===== src/rtl/lc3b_types.sv =====
// rtl/lc3b_types.sv - shared LC-3b word, opcode, control word and memory-stage state types
package lc3b_types;

  typedef logic [15:0] lc3b_word;
  typedef logic [2:0]  lc3b_reg;

  typedef enum logic [3:0] {
    op_br   = 4'b0000,
    op_add  = 4'b0001,
    op_ldb  = 4'b0010,
    op_stb  = 4'b0011,
    op_jsr  = 4'b0100,
    op_and  = 4'b0101,
    op_ldr  = 4'b0110,
    op_str  = 4'b0111,
    op_rti  = 4'b1000,
    op_not  = 4'b1001,
    op_ldi  = 4'b1010,
    op_sti  = 4'b1011,
    op_jmp  = 4'b1100,
    op_shf  = 4'b1101,
    op_lea  = 4'b1110,
    op_trap = 4'b1111
  } lc3b_opcode;

  typedef struct packed {
    lc3b_opcode opcode;
    logic       load_regfile;
    logic       mem_read;
    logic       mem_write;
    logic       mem_indirect;
    logic       byte_access;
  } ctrl_struct;

  typedef enum logic {
    IDLE     = 1'b0,
    INDIRECT = 1'b1
  } lc3b_mem_state;

endpackage


===== src/rtl/mem_byte_align.sv =====
// rtl/mem_byte_align.sv - byte lane selection, store replication, byte enables and LDB sign extension
import lc3b_types::*;

module mem_byte_align (
  input  lc3b_word   addr,
  input  logic       byte_access,
  input  lc3b_word   sr,
  input  lc3b_word   rdata,
  output lc3b_word   mem_addr,
  output logic [1:0] byte_enable,
  output lc3b_word   wdata,
  output lc3b_word   load_data
);

  logic [7:0] lane;

  always_comb begin
    lane        = 8'h00;
    mem_addr    = {addr[15:1], 1'b0};
    byte_enable = 2'b11;
    wdata       = sr;
    load_data   = rdata;
    if (byte_access) begin
      // Byte accesses keep the full address; bit 0 picks the high or low lane.
      mem_addr    = addr;
      byte_enable = addr[0] ? 2'b10 : 2'b01;
      wdata       = {sr[7:0], sr[7:0]};
      lane        = addr[0] ? rdata[15:8] : rdata[7:0];
      load_data   = {{8{lane[7]}}, lane};
    end
  end

endmodule


===== src/rtl/mem_stage.sv =====
// rtl/mem_stage.sv - LC-3b memory stage with MEM/WB register; LDI/STI indirection under MEM_STAGE_INDIRECT_EN
import lc3b_types::*;

module mem_stage (
  input  logic       clk,
  input  logic       reset,
  input  logic       in_valid,
  input  ctrl_struct in_ctrl,
  input  lc3b_word   in_alu,
  input  lc3b_word   in_sr,
  input  lc3b_word   in_pc,
  input  lc3b_reg    in_dest,
  output logic       stall,
  output lc3b_word   dmem_address,
  output logic       dmem_read,
  output logic       dmem_write,
  output logic [1:0] dmem_byte_enable,
  output lc3b_word   dmem_wdata,
  input  logic       dmem_resp,
  input  lc3b_word   dmem_rdata,
  output logic       out_valid,
  output ctrl_struct out_ctrl,
  output lc3b_word   out_data,
  output lc3b_word   out_pc,
  output lc3b_reg    out_dest
);

  logic       mem_op;
  logic       final_access;
  logic       complete;
  lc3b_word   access_addr;
  logic       access_byte;
  logic       access_rd;
  logic       access_wr;
  lc3b_word   aligned_addr;
  lc3b_word   aligned_wdata;
  lc3b_word   load_data;
  logic [1:0] aligned_be;

`ifdef MEM_STAGE_INDIRECT_EN
  lc3b_mem_state state_q, state_d;
  lc3b_word      ptr_q, ptr_d;
`endif

  logic       out_valid_q, out_valid_d;
  ctrl_struct out_ctrl_q, out_ctrl_d;
  lc3b_word   out_data_q, out_data_d;
  lc3b_word   out_pc_q, out_pc_d;
  lc3b_reg    out_dest_q, out_dest_d;

  assign mem_op = in_valid & (in_ctrl.mem_read | in_ctrl.mem_write);

  always_comb begin
    access_addr  = in_alu;
    access_byte  = in_ctrl.byte_access;
    access_rd    = in_ctrl.mem_read;
    access_wr    = in_ctrl.mem_write;
    final_access = 1'b1;
`ifdef MEM_STAGE_INDIRECT_EN
    state_d = state_q;
    ptr_d   = ptr_q;
    if (state_q == INDIRECT) begin
      access_addr = ptr_q;
      access_byte = 1'b0;
    end else if (in_ctrl.mem_indirect) begin
      // Pointer fetch: always a word read, whatever the final direction is.
      access_rd    = 1'b1;
      access_wr    = 1'b0;
      access_byte  = 1'b0;
      final_access = 1'b0;
    end
    if (!mem_op) begin
      state_d = IDLE;
    end else if (dmem_resp) begin
      if (final_access) begin
        state_d = IDLE;
      end else begin
        ptr_d   = dmem_rdata;
        state_d = INDIRECT;
      end
    end
`endif
  end

  mem_byte_align u_align (
    .addr        (access_addr),
    .byte_access (access_byte),
    .sr          (in_sr),
    .rdata       (dmem_rdata),
    .mem_addr    (aligned_addr),
    .byte_enable (aligned_be),
    .wdata       (aligned_wdata),
    .load_data   (load_data)
  );

  always_comb begin
    dmem_address     = '0;
    dmem_read        = 1'b0;
    dmem_write       = 1'b0;
    dmem_byte_enable = 2'b00;
    dmem_wdata       = '0;
    if (mem_op && !reset) begin
      dmem_address     = aligned_addr;
      dmem_read        = access_rd;
      dmem_write       = access_wr;
      dmem_byte_enable = aligned_be;
      dmem_wdata       = aligned_wdata;
    end
  end

  assign stall    = mem_op & ~reset & ~(final_access & dmem_resp);
  assign complete = in_valid & (~mem_op | (final_access & dmem_resp));

  // A stalled or absent instruction writes a bubble; payload fields hold.
  always_comb begin
    out_valid_d = complete;
    out_ctrl_d  = out_ctrl_q;
    out_data_d  = out_data_q;
    out_pc_d    = out_pc_q;
    out_dest_d  = out_dest_q;
    if (complete) begin
      out_ctrl_d = in_ctrl;
      out_data_d = in_ctrl.mem_read ? load_data : in_alu;
      out_pc_d   = in_pc;
      out_dest_d = in_dest;
    end
  end

  always_ff @(posedge clk or posedge reset) begin
    if (reset) begin
      out_valid_q <= 1'b0;
      out_ctrl_q  <= '0;
      out_data_q  <= '0;
      out_pc_q    <= '0;
      out_dest_q  <= '0;
    end else begin
      out_valid_q <= out_valid_d;
      out_ctrl_q  <= out_ctrl_d;
      out_data_q  <= out_data_d;
      out_pc_q    <= out_pc_d;
      out_dest_q  <= out_dest_d;
    end
  end

`ifdef MEM_STAGE_INDIRECT_EN
  always_ff @(posedge clk or posedge reset) begin
    if (reset) begin
      state_q <= IDLE;
      ptr_q   <= '0;
    end else begin
      state_q <= state_d;
      ptr_q   <= ptr_d;
    end
  end
`endif

  assign out_valid = out_valid_q;
  assign out_ctrl  = out_ctrl_q;
  assign out_data  = out_data_q;
  assign out_pc    = out_pc_q;
  assign out_dest  = out_dest_q;

endmodule


===== config.mk =====
export PLATFORM = asap7
export DESIGN_NAME = mem_stage
export DESIGN_NICKNAME = d
export VERILOG_FILES = /design/src/rtl/lc3b_types.sv /design/src/rtl/mem_byte_align.sv /design/src/rtl/mem_stage.sv
export SDC_FILE = /design/constraint.sdc
export NUM_CORES = 1
export LEC_CHECK = 0
export ABC_CLOCK_PERIOD_IN_PS = 510
export BUFFER_PORTS_ARGS = -buffer_cell BUFx4_ASAP7_75t_R
export CAP_MARGIN = 20
export CORE_UTILIZATION = 47
export CORNER = TC
export DETAILED_ROUTE_END_ITERATION = 12
export PLACE_DENSITY = 0.88
export REMOVE_ABC_BUFFERS = 1
export SLEW_MARGIN = 10
export SYNTH_ARGS = -nofsm -noshare
export SYNTH_HDL_FRONTEND = slang
export SYNTH_SLANG_ARGS = --single-unit

===== constraint.sdc =====
# times in ps, capacitances in fF
create_clock -name clk -period 510 [get_ports clk]
set_input_delay 76.5 -clock clk [delete_from_list [all_inputs] [get_ports clk]]
set_output_delay 76.5 -clock clk [all_outputs]
set_load 3 [all_outputs]

---- Word level (Yosys, flattened, before mapping) ----
Cells that the tools add are included.
storage, ports and cells
  input port bits ......................... 80
  output and inout bits ................... 82
  flip-flop bits (word level) ............. 45
  word-level logic and storage cells ...... 33
operators by class
  mux-type cells .......................... 12
  bitwise logic cells ..................... 9
  reductions and logical operators ........ 2
operators by type and width
  kind                 number
  $mux W16             5
  $mux W8              1
  $mux W2              3
  $and A1 B1 Y1        4
  $mux W1              3
  $not A1 Y1           3
  $or A1 B1 Y1         2
  $logic_and A1 B1 Y1  1
  $logic_not A1 Y1     1

---- Logic depth before layout (Yosys ltp) ----
Gate-level depths: netlist (run 1).
  depth after elaboration ................. 5
  mapped depth ............................ 7
  gate-level depth less buffers ........... 5

---- Modules after synthesis ----
A second synthesis (run 1) with hierarchy kept.
second synthesis, totals
  cells, all modules ...................... 345
  area, all modules ....................... 42.253 um^2
by module, submodules not included
  module          sequential area each (um^2)  times used  cells an instance  area each (um^2)
  mem_stage       17.059                       1           270                35.386
  mem_byte_align  0.000                        1           75                 6.867

---- Worst setup path before layout (run 1) ----
No wires, ideal clock.
  path type ............................... input -> output
  start point ............................. in reset
  end point ............................... out dmem_byte_enable[1]
  data required time ...................... 433.5 ps
  stages on the path ...................... 4
  arrival ................................. 355.2 ps
  path slack .............................. 78.3 ps
  cells stage by stage .................... INVx1 AND3x1 BUFx2 OA21x2
on the way
  cells in the longest elaborated chain, start to end .. 3
ends and longest elaborated chain
  item                        line              text
  start: declaration          mem_stage.sv:6    input logic reset,
  $logic_not A1 Y1 (no line)  --
  $logic_and A1 B1 Y1         mem_stage.sv:102  if (mem_op && !reset) begin
  $mux W2                     mem_stage.sv:102
  end: declaration            mem_stage.sv:17   output logic [1:0] dmem_byte_enable,
No other way between the ends.

---- Worst setup path after layout (run 1) ----
  start point ............................. in in_ctrl[3] (netlist name)
  end point ............................... out dmem_address[5]
on the way
  cells in the longest elaborated chain, start to end .. 4
ends and longest elaborated chain
  item                 line              text
  start: declaration   mem_stage.sv:8    input ctrl_struct in_ctrl,
  $or A1 B1 Y1         mem_stage.sv:51   assign mem_op = in_valid & (in_ctrl.mem_read | in_ctrl.mem_write);
  $and A1 B1 Y1        mem_stage.sv:51
  $logic_and A1 B1 Y1  mem_stage.sv:102
  $mux W16             mem_stage.sv:102
  end: declaration     mem_stage.sv:14   output lc3b_word dmem_address,
No other way between the ends.

==> results.json, run 1 <==
{
  "cts-buffers-inserted": 5,
  "power_mw": 0.288,
  "syn-mean-instance-area_um2": 0.130,
  "cts_resized": 0,
  "place_congestion": 0.586,
  "cp_slowest_cell": "BUFx3",
  "root_buffer": "BUFx2",
  "n_antenna_cell": 0,
  "yosysWarningCount": 1,
  "crit_chain": "BUFx4 -> OR2x6 -> AND3x1 -> BUFx3 -> AND2x2 -> BUFx4",
  "crit_buf_inv": 3,
  "cp_max_fo": 27,
  "clk_pin_slew_worst_paths_ps": 40,
  "setup_tns_ps": 0,
  "ir_drop_uv": 1270,
  "slew_headroom_pct": 56.1,
  "grt_use_total_pct": 10.3,
  "hold_viol": 0,
  "max_stage_delay_ps": 50,
  "synthCells": 290,
  "synthArstFlopShare_pct": 100,
  "htree_num_levels": 2,
  "area_growth_pct": 51.8,
  "drc_errors": 0,
  "pre_cts_ws_ps": 146,
  "synth.area.top_cells": "DFFASRHQNx1 45%, AND2x2 11%, OA21x2 8.6%",
  "period_needed_ps": 368,
  "gr-total-overflow": 0,
  "outcome": "finished clean",
  "synth_commonest_cells": "51 x INVx1, 48 x AND2x2, 45 x DFFASRHQNx1, 33 x OR2x2, 32 x OA21x2",
  "finalWirelength_mm": 1.00,
  "worst_setup_path_end_kind": "output pin",
  "clk_latency_ps": 56,
  "clock_path_buffers": 2,
  "finalCritPeriodShare_pct": 72.2,
  "coreArea_um2": 77.0,
  "synth_top_area_share_pct": 45.1,
  "yosysMostFrequentCell": "INVx1",
  "grt_pass1_vias": 3258,
  "yosysSeqAreaShare_pct": 45.1,
  "crit_required_ps": 434,
  "stdcell_count": 552,
  "drv_slew": 0,
  "grt_pass1_wl_mm": 1.60,
  "cp_top_family": "simple AND/OR/NAND/NOR gates",
  "hpwl_um": 802,
  "syn_area_um2": 37.8,
  "yosys.area.top_type": "DFFASRHQNx1",
  "vias": 3285,
  "grt_max_degree": 49,
  "n_fill_cell": 445,
  "die_w_um": 11.0,
  "drive_gt1_share_pct": 62.1,
  "rsz0062_at_grt": "false",
  "hold_path.class": "primary input to register",
  "die_area_um2": 120,
  "ys_ff_latch": 45,
  "drt-initial-drc-count": 88,
  "layout_setup_ws_ps": 142,
  "startpoint_type": "primary input",
  "setup_viol": 0,
  "num_rows": 32,
  "cpMostUsedCell": "BUFx4",
  "p_leak_nw": 50.2,
  "detail_route.vias_per_cell": 5.95,
  "pin_count": 162,
  "wl_per_cell_um": 1.82,
  "final_nets": 568,
  "clkSinkCount": 45,
  "portBuffers": 161,
  "drtAntennaViolNets": 0,
  "ys_types": 22,
  "clock.fmax_mhz": 2720,
  "powerDensity_nw_per_um2": 5020,
  "drv_cap": 0,
  "worst_slew_pin_slew_ps": 141,
  "cts_hold_buf": 0,
  "first_pass_iters": 4,
  "cts_tree": "built",
  "start_util_pct": 49.1,
  "die_y_um": 11.0,
  "worstSetupPathType": "primary input to output pin",
  "cts_setup_buffers": 0,
  "arrival_ps": 292,
  "dp.cells": 545,
  "synth_flop_cell": "DFFASRHQNx1",
  "finClkSkew_ps": 0
}
[cell families after synthesis]
kind of cell	count (synthesis)	synth area share, %
AOI/OAI and AO/OA	72	20.3
DFF	45	45.1
and+or+nand+nor	103	24.1
other	1	0.116
buffers and inverters	69	10.3
[layout by cell type (no fill, tap or decap), drive strengths merged]
cell,count
AND2,48
AND3,14
AO21,24
AO32,2
BUF,170
DFFASRHQN,45
INV,53
NAND2,5
OA21,32
OA211,7
OA222,7
OR2,34
OR3,1
OR5,1
TIEHI,45
[sequential cells by signal, indices dropped and copies added (netlist names)]
name	flops
out_ctrl	9
out_dest	3
out_data	16
out_valid	1
out_pc	16
[where the power goes]
| group | leakage [nW] | switching, mW | internal [mW] |
|---|---|---|---|
| sequential | 8.31 | 0.00427 | 0.107 |
| combinational | 41.2 | 0.0566 | 0.0681 |
| clock | 0.725 | 0.0324 | 0.0191 |
| total | 50.2 | 0.0932 | 0.195 |
[path summary, 6_finish.rpt]
path / start / end / slack (ps) / cells past startpoint
max: in_ctrl[3] / dmem_address[5] / 142 / 6
min: in_ctrl[2] / out_ctrl[2] / 46 / 2
max reg2reg: out_data[9] / out_data[9] / 385 / 2
min reg2reg: out_data[15] / out_data[15] / 67 / 2
max in group asynchronous: reset / out_pc[13] / 402 / 3
min in group asynchronous: reset / out_data[14] / 67 / 3
[through the flow]
step	hold slack, ps	utilization [%]	area (um2)
detailed placement	69.7	73.7	56.7
global placement	69.0	73.7	56.7
finish	45.6	74.5	57.4
global route	43.4	74.5	57.4
CTS	45.2	74.5	57.4
floorplan	69.0	-	38.2
[area by class of cell]
| cell class | instances | area, um2 | area share (%) |
|---|---|---|---|
| clock inverter | 1 | 0.0729 | 0.127 |
| inverter | 52 | 2.35 | 4.09 |
| timing repair buffer | 164 | 16.7 | 29.1 |
| clock buffer | 6 | 0.569 | 0.991 |
| tap | 64 | 1.87 | 3.25 |
| tie | 45 | 1.97 | 3.43 |
| multi-input combinational | 175 | 16.8 | 29.3 |
| sequential | 45 | 17.1 | 29.7 |
[per-layer routing]
metal  GRT usage, %  up-vias  wire (um)  part of all wire [%]
M1                -     1271          -                     -
M2             21.6     1657        334                    33
M3             18.5      279        432                    43
M4             7.27       78        182                    18
M5             3.46        0         52                   5.2
M6                0        0          0                     0
M7                0        -          0                     0
Note: power is estimated with default switching activity, not from simulation.
==> run 2, diff against run 1 <==
--- a/config.mk
+++ b/config.mk
@@ -5,7 +5,7 @@
 export SDC_FILE = /design/constraint.sdc
 export NUM_CORES = 1
 export LEC_CHECK = 0
-export ABC_CLOCK_PERIOD_IN_PS = 510
+export ABC_CLOCK_PERIOD_IN_PS = 350
 export BUFFER_PORTS_ARGS = -buffer_cell BUFx4_ASAP7_75t_R
 export CAP_MARGIN = 20
 export CORE_UTILIZATION = 47
==> constraint.sdc (replaced) <==
# times in ps, capacitances in fF
create_clock -name clk -period 350 [get_ports clk]
set_input_delay 52.5 -clock clk [delete_from_list [all_inputs] [get_ports clk]]
set_output_delay 52.5 -clock clk [all_outputs]
set_load 3 [all_outputs]
==> run 2 against run 1 <==
  * Worst setup slack worse by 92 ps
  * Routed wire length is 2.6% higher
  * Via count is 0.85% higher
  * Combinational power is 46% higher
  * Clock-buffer cell count stayed put
  * Total power is 46% higher
  * Critical path depth is 1 higher
  * Clock skew stayed put
  * Register-to-register slack worse by 160 ps
  * Clock power is 45% higher
  * Highest routed layer unchanged
  * Worst hold slack worse by 27 ps
  * Global-route usage is 0.14 points higher
==> results.json, run 2 (same netlist as run 1, synthesis figures left out) <==
{
  "grt_use_total_pct": 10.4,
  "finalCritPeriodShare_pct": 85.6,
  "finalWirelength_mm": 1.03,
  "wl_per_cell_um": 1.86,
  "powerDensity_nw_per_um2": 7300,
  "finClkSkew_ps": 0,
  "cts_tree": "built",
  "final_nets": 570,
  "power_mw": 0.420,
  "worst_slew_pin_slew_ps": 127,
  "hpwl_um": 835,
  "htree_num_levels": 2,
  "worstSetupPathType": "primary input to output pin",
  "die_area_um2": 120,
  "max_stage_delay_ps": 40,
  "power.switching_mw": 0.136,
  "start_util_pct": 49.1,
  "die_y_um": 11.0,
  "startpoint_type": "primary input",
  "cts-buffers-inserted": 5,
  "detail_route.vias_per_cell": 5.98,
  "drive_gt1_share_pct": 62.2,
  "rsz0062_at_grt": "false",
  "drc_errors": 0,
  "crit_required_ps": 298,
  "n_fill_cell": 439,
  "outcome": "finished clean",
  "cts_setup_buffers": 0,
  "setup_viol": 0,
  "root_buffer": "BUFx2",
  "area_growth_pct": 52.2,
  "place_congestion": 0.570,
  "period_needed_ps": 300,
  "crit_buf_inv": 5,
  "pwr-share-comb_pct": 43.5,
  "drv_slew": 0,
  "grt_pass1_vias": 3295,
  "crit_chain": "BUFx2 -> BUFx4 -> INVx2 -> AND3x1 -> BUFx3 -> AND3x1 -> BUFx4",
  "pin_count": 162,
  "first_pass_iters": 4,
  "vias": 3313,
  "gr-total-overflow": 0,
  "reg2reg_depth": 2,
  "arrival_ps": 247,
  "cp_max_fo": 26,
  "portBuffers": 161,
  "holdWs_ps": 18.1,
  "worst_setup_path_end_kind": "output pin",
  "hold_path.class": "primary input to asynchronous set/reset pin",
  "ir_drop_uv": 1960,
  "p_leak_nw": 50.4,
  "mostFrequentLayoutCells": "161 x BUFx4, 50 x INVx1, 48 x AND2x2, 45 x DFFASRHQNx1, 45 x TIEHIx1",
  "clock_path_buffers": 2,
  "cts_hold_buf": 1,
  "p_int_mw": 0.284,
  "r2r_slack_ps": 225,
  "drv_cap": 0,
  "cp_slowest_cell": "BUFx3",
  "p_sw_share_pct": 32.4,
  "cp.depth": 7,
  "clkSinkCount": 45,
  "coreArea_um2": 77.0,
  "grt_pass1_wl_mm": 1.61,
  "drt-initial-drc-count": 64,
  "drtAntennaViolNets": 0,
  "cts_resized": 0,
  "slew_headroom_pct": 60.3,
  "hold_viol": 0,
  "cp_top_family": "buffers and inverters",
  "p_seq_share_pct": 38.8,
  "clock.fmax_mhz": 3340,
  "clk_latency_ps": 54,
  "n_antenna_cell": 0,
  "grt_max_degree": 45,
  "die_w_um": 11.0,
  "final_common_cell": "BUFx4",
  "pwr-share-clk_pct": 17.8,
  "clk_pin_slew_worst_paths_ps": 37,
  "num_rows": 32
}
run 2: final cells by class:
class	instances	area [um2]	share of cell area [%]
tie cells	45	1.97	3.42
well taps	64	1.87	3.24
inverters	52	2.35	4.08
clock buffers	6	0.569	0.988
multi-input cells	175	16.8	29.2
clock inverters	1	0.0729	0.127
flip-flops and latches	45	17.1	29.7
repair buffers	166	16.9	29.3
run 2: worst paths after layout:
kind,to,from
setup / recovery,dmem_address[0],reset
hold / removal,out_data[15],reset
setup reg to reg,out_data[12],out_data[12]
hold reg to reg,out_data[7],out_data[7]
max in group asynchronous,out_pc[1],reset
min in group clk,out_ctrl[2],in_ctrl[2]
run 2: worst reg2reg max path, stage delays in order (launching register included):
cell and delay [ps]:
DFFASRHQNx1 62, INVx1 16, OA222x2 34
run 2: layer usage:
| layer | vias to the layer above | track usage, % | wire, um |
|---|---|---|---|
| M1 | 1275 | - | - |
| M2 | 1673 | 21.0 | 327 |
| M3 | 298 | 19.2 | 453 |
| M4 | 67 | 8.29 | 199 |
| M5 | 0 | 3.05 | 47 |
| M6 | 0 | 0 | 0 |
| M7 | - | 0 | 0 |
run 2: stage by stage:
step                      TNS (ps)  cells  worst slack (ps)  cell area (um2)  utilization (%)
after floorplan              -2412    317             -74.2             38.2                -
after global placement           0    546              63.5             56.8             73.8
after detailed placement         0    546              57.8             56.8             73.8
after CTS                        0    554              51.8             57.5             74.7
after global routing             0    554              45.7             57.5             74.7
final                            0    554              50.3             57.5             74.7
run 2: power groups by stage:
| stage | clock network (mW) | registers, mW | logic, mW |
|---|---|---|---|
| 3_3_place_gp | 0 | 0.167 | 0.181 |
| 4_1_cts | 0.0757 | 0.163 | 0.183 |
| 6_report | 0.0746 | 0.163 | 0.182 |
| 3_5_place_dp | 0 | 0.168 | 0.183 |
| 5_1_grt | 0.0794 | 0.164 | 0.190 |
| 2_1_floorplan | 0 | 0.167 | 0.0991 |
==> run 3, diff against run 2 <==
--- a/config.mk
+++ b/config.mk
@@ -6,7 +6,7 @@
 export NUM_CORES = 1
 export LEC_CHECK = 0
 export ABC_CLOCK_PERIOD_IN_PS = 350
-export BUFFER_PORTS_ARGS = -buffer_cell BUFx4_ASAP7_75t_R
+export BUFFER_PORTS_ARGS = -buffer_cell BUFx2_ASAP7_75t_R
 export CAP_MARGIN = 20
 export CORE_UTILIZATION = 47
 export CORNER = TC
==> constraint.sdc (replaced) <==
# times in ps, capacitances in fF
create_clock -name clk -period 350 [get_ports clk]
set_input_delay 35 -clock clk [delete_from_list [all_inputs] [get_ports clk]]
set_output_delay 35 -clock clk [all_outputs]
set_load 3 [all_outputs]
==> run 3 against run 2 <==
  * Die area did not move
  * Clock power about the same
  * Sequential power barely moved
  * Register-to-register slack is essentially flat
  * Critical path type unchanged
  * Highest routed layer unchanged
==> results.json, run 3 (same netlist as run 1, synthesis figures left out) <==
{
  "rsz0062_at_grt": "false",
  "reg2reg_depth": 2,
  "utilization_pct": 68.6,
  "vias": 3344,
  "arrival_ps": 239,
  "rr_startpoint": "out_data[11]",
  "clock_path_buffers": 2,
  "endpoint": "dmem_address[0]",
  "clk_latency_ps": 53,
  "drc_errors": 0,
  "hold_viol": 0,
  "grt_pass1_vias": 3199,
  "m4_length_um": 185,
  "holdWs_ps": 5.55,
  "cp_max_fo": 28,
  "die_area_um2": 120,
  "ir_drop_uv": 2300,
  "cts_setup_buffers": 0,
  "p_leak_nw": 40.9,
  "place_congestion": 0.603,
  "hold_start": "in_alu[10]",
  "cts_resized": 0,
  "dr_wl_m3_um": 419,
  "grt_pass1_wl_mm": 1.54,
  "pin_count": 162,
  "cts_hold_buf": 1,
  "root_buffer": "BUFx2",
  "start_util_pct": 49.1,
  "worstSetupPathType": "primary input to output pin",
  "clkSinkCount": 45,
  "n_antenna_cell": 0,
  "die_y_um": 11.0,
  "dpl_cell_area_um2": 52.1,
  "drt-initial-drc-count": 57,
  "startpoint_type": "primary input",
  "gr-total-overflow": 0,
  "powerDensity_nw_per_um2": 7460,
  "critPathLaunch": "in_ctrl[3]",
  "min_path_cells": 2,
  "drv_slew": 0,
  "drtAntennaViolNets": 0,
  "clk_pin_slew_worst_paths_ps": 37,
  "coreArea_um2": 77.0,
  "outcome": "finished clean",
  "worst_slew_pin_slew_ps": 144,
  "crit_required_ps": 315,
  "drv_cap": 0,
  "portBuffers": 161,
  "grt_use_total_pct": 9.83,
  "finClkSkew_ps": 0,
  "htree_num_levels": 2,
  "final_common_cell": "BUFx2",
  "reg2reg_to": "out_data[11]",
  "finalCritPeriodShare_pct": 78.2,
  "period_needed_ps": 274,
  "cts_tree": "built",
  "final_nets": 569,
  "pre_cts_ws_ps": 75.8,
  "slew_headroom_pct": 54.9,
  "final_cell_area_um2": 52.8,
  "wl_m2_um": 336,
  "die_w_um": 11.0,
  "grt_max_degree": 49,
  "stdcell_count": 553,
  "m4_usage_pct": 7.76,
  "r2r_slack_ps": 225,
  "clock.fmax_mhz": 3650,
  "num_rows": 32,
  "dp.cells": 545,
  "use_m3_pct": 17.6,
  "area_growth_pct": 39.7,
  "setup_viol": 0,
  "layout_setup_ws_ps": 76.3,
  "hpwl_um": 791,
  "finalWirelength_um": 985,
  "cts-buffers-inserted": 5,
  "drive_gt1_share_pct": 62.2,
  "hold_path.class": "primary input to register",
  "mostFrequentLayoutCells": "167 x BUFx2, 50 x INVx1, 48 x AND2x2, 45 x DFFASRHQNx1, 45 x TIEHIx1",
  "detail_route.vias_per_cell": 6.05,
  "wl_per_cell_um": 1.78,
  "first_pass_iters": 3,
  "top_usage_layer": "M2",
  "worst_setup_path_end_kind": "output pin",
  "grt_util_m2_pct": 20.6
}
-- run 3: cell types whose count changed in the layout (fill, tap and decap cells not counted) --
cell / change
BUFx4: -161
BUFx2: +161
BUFx6f: +1
BUFx3: -2
-- run 3: cell type report --
class,count,area [um2]
Sequential cell,45,17.1
Clock buffer,6,0.569
Multi-Input combinational cell,175,16.8
Fill cell,446,24.2
Tie cell,45,1.97
Clock inverter,1,0.0729
Timing Repair Buffer,165,12.1
Inverter,52,2.35
Tap cell,64,1.87
-- run 3: how the worst min path moves through the flow --
stage and endpoint:
2_1_floorplan out_ctrl[2], 3_3_place_gp out_ctrl[2], 3_5_place_dp out_ctrl[2], 4_1_cts out_data[9], 5_1_grt out_data[9], 6_report out_data[10]
-- run 3: report_power, final --
group | internal (mW) | switching [mW] | leakage (nW)
clock | 0.0278 | 0.0466 | 0.725
combinational | 0.0744 | 0.0823 | 31.9
sequential | 0.156 | 0.00619 | 8.31
total | 0.259 | 0.135 | 40.9
-- run 3: critical path, stage by stage --
cell    delay (ps)
BUFx2           30
OR2x6           33
AND3x1          45
BUFx6f          35
AND3x1          29
BUFx2           24
-- run 3: metrics by stage --
stage	total power, mW	setup TNS [ps]
3_3_place_gp	0.323	0
3_5_place_dp	0.324	0
4_1_cts	0.396	0
2_1_floorplan	0.266	-1222
6_report	0.394	0
5_1_grt	0.408	0
-- run 3: layer usage --
layer  part of all wire (%)  up-vias
M2                       34     1719
M7                        0        -
M4                       19       68
M6                        0        0
M5                      4.5        0
M1                        -     1273
M3                       43      284
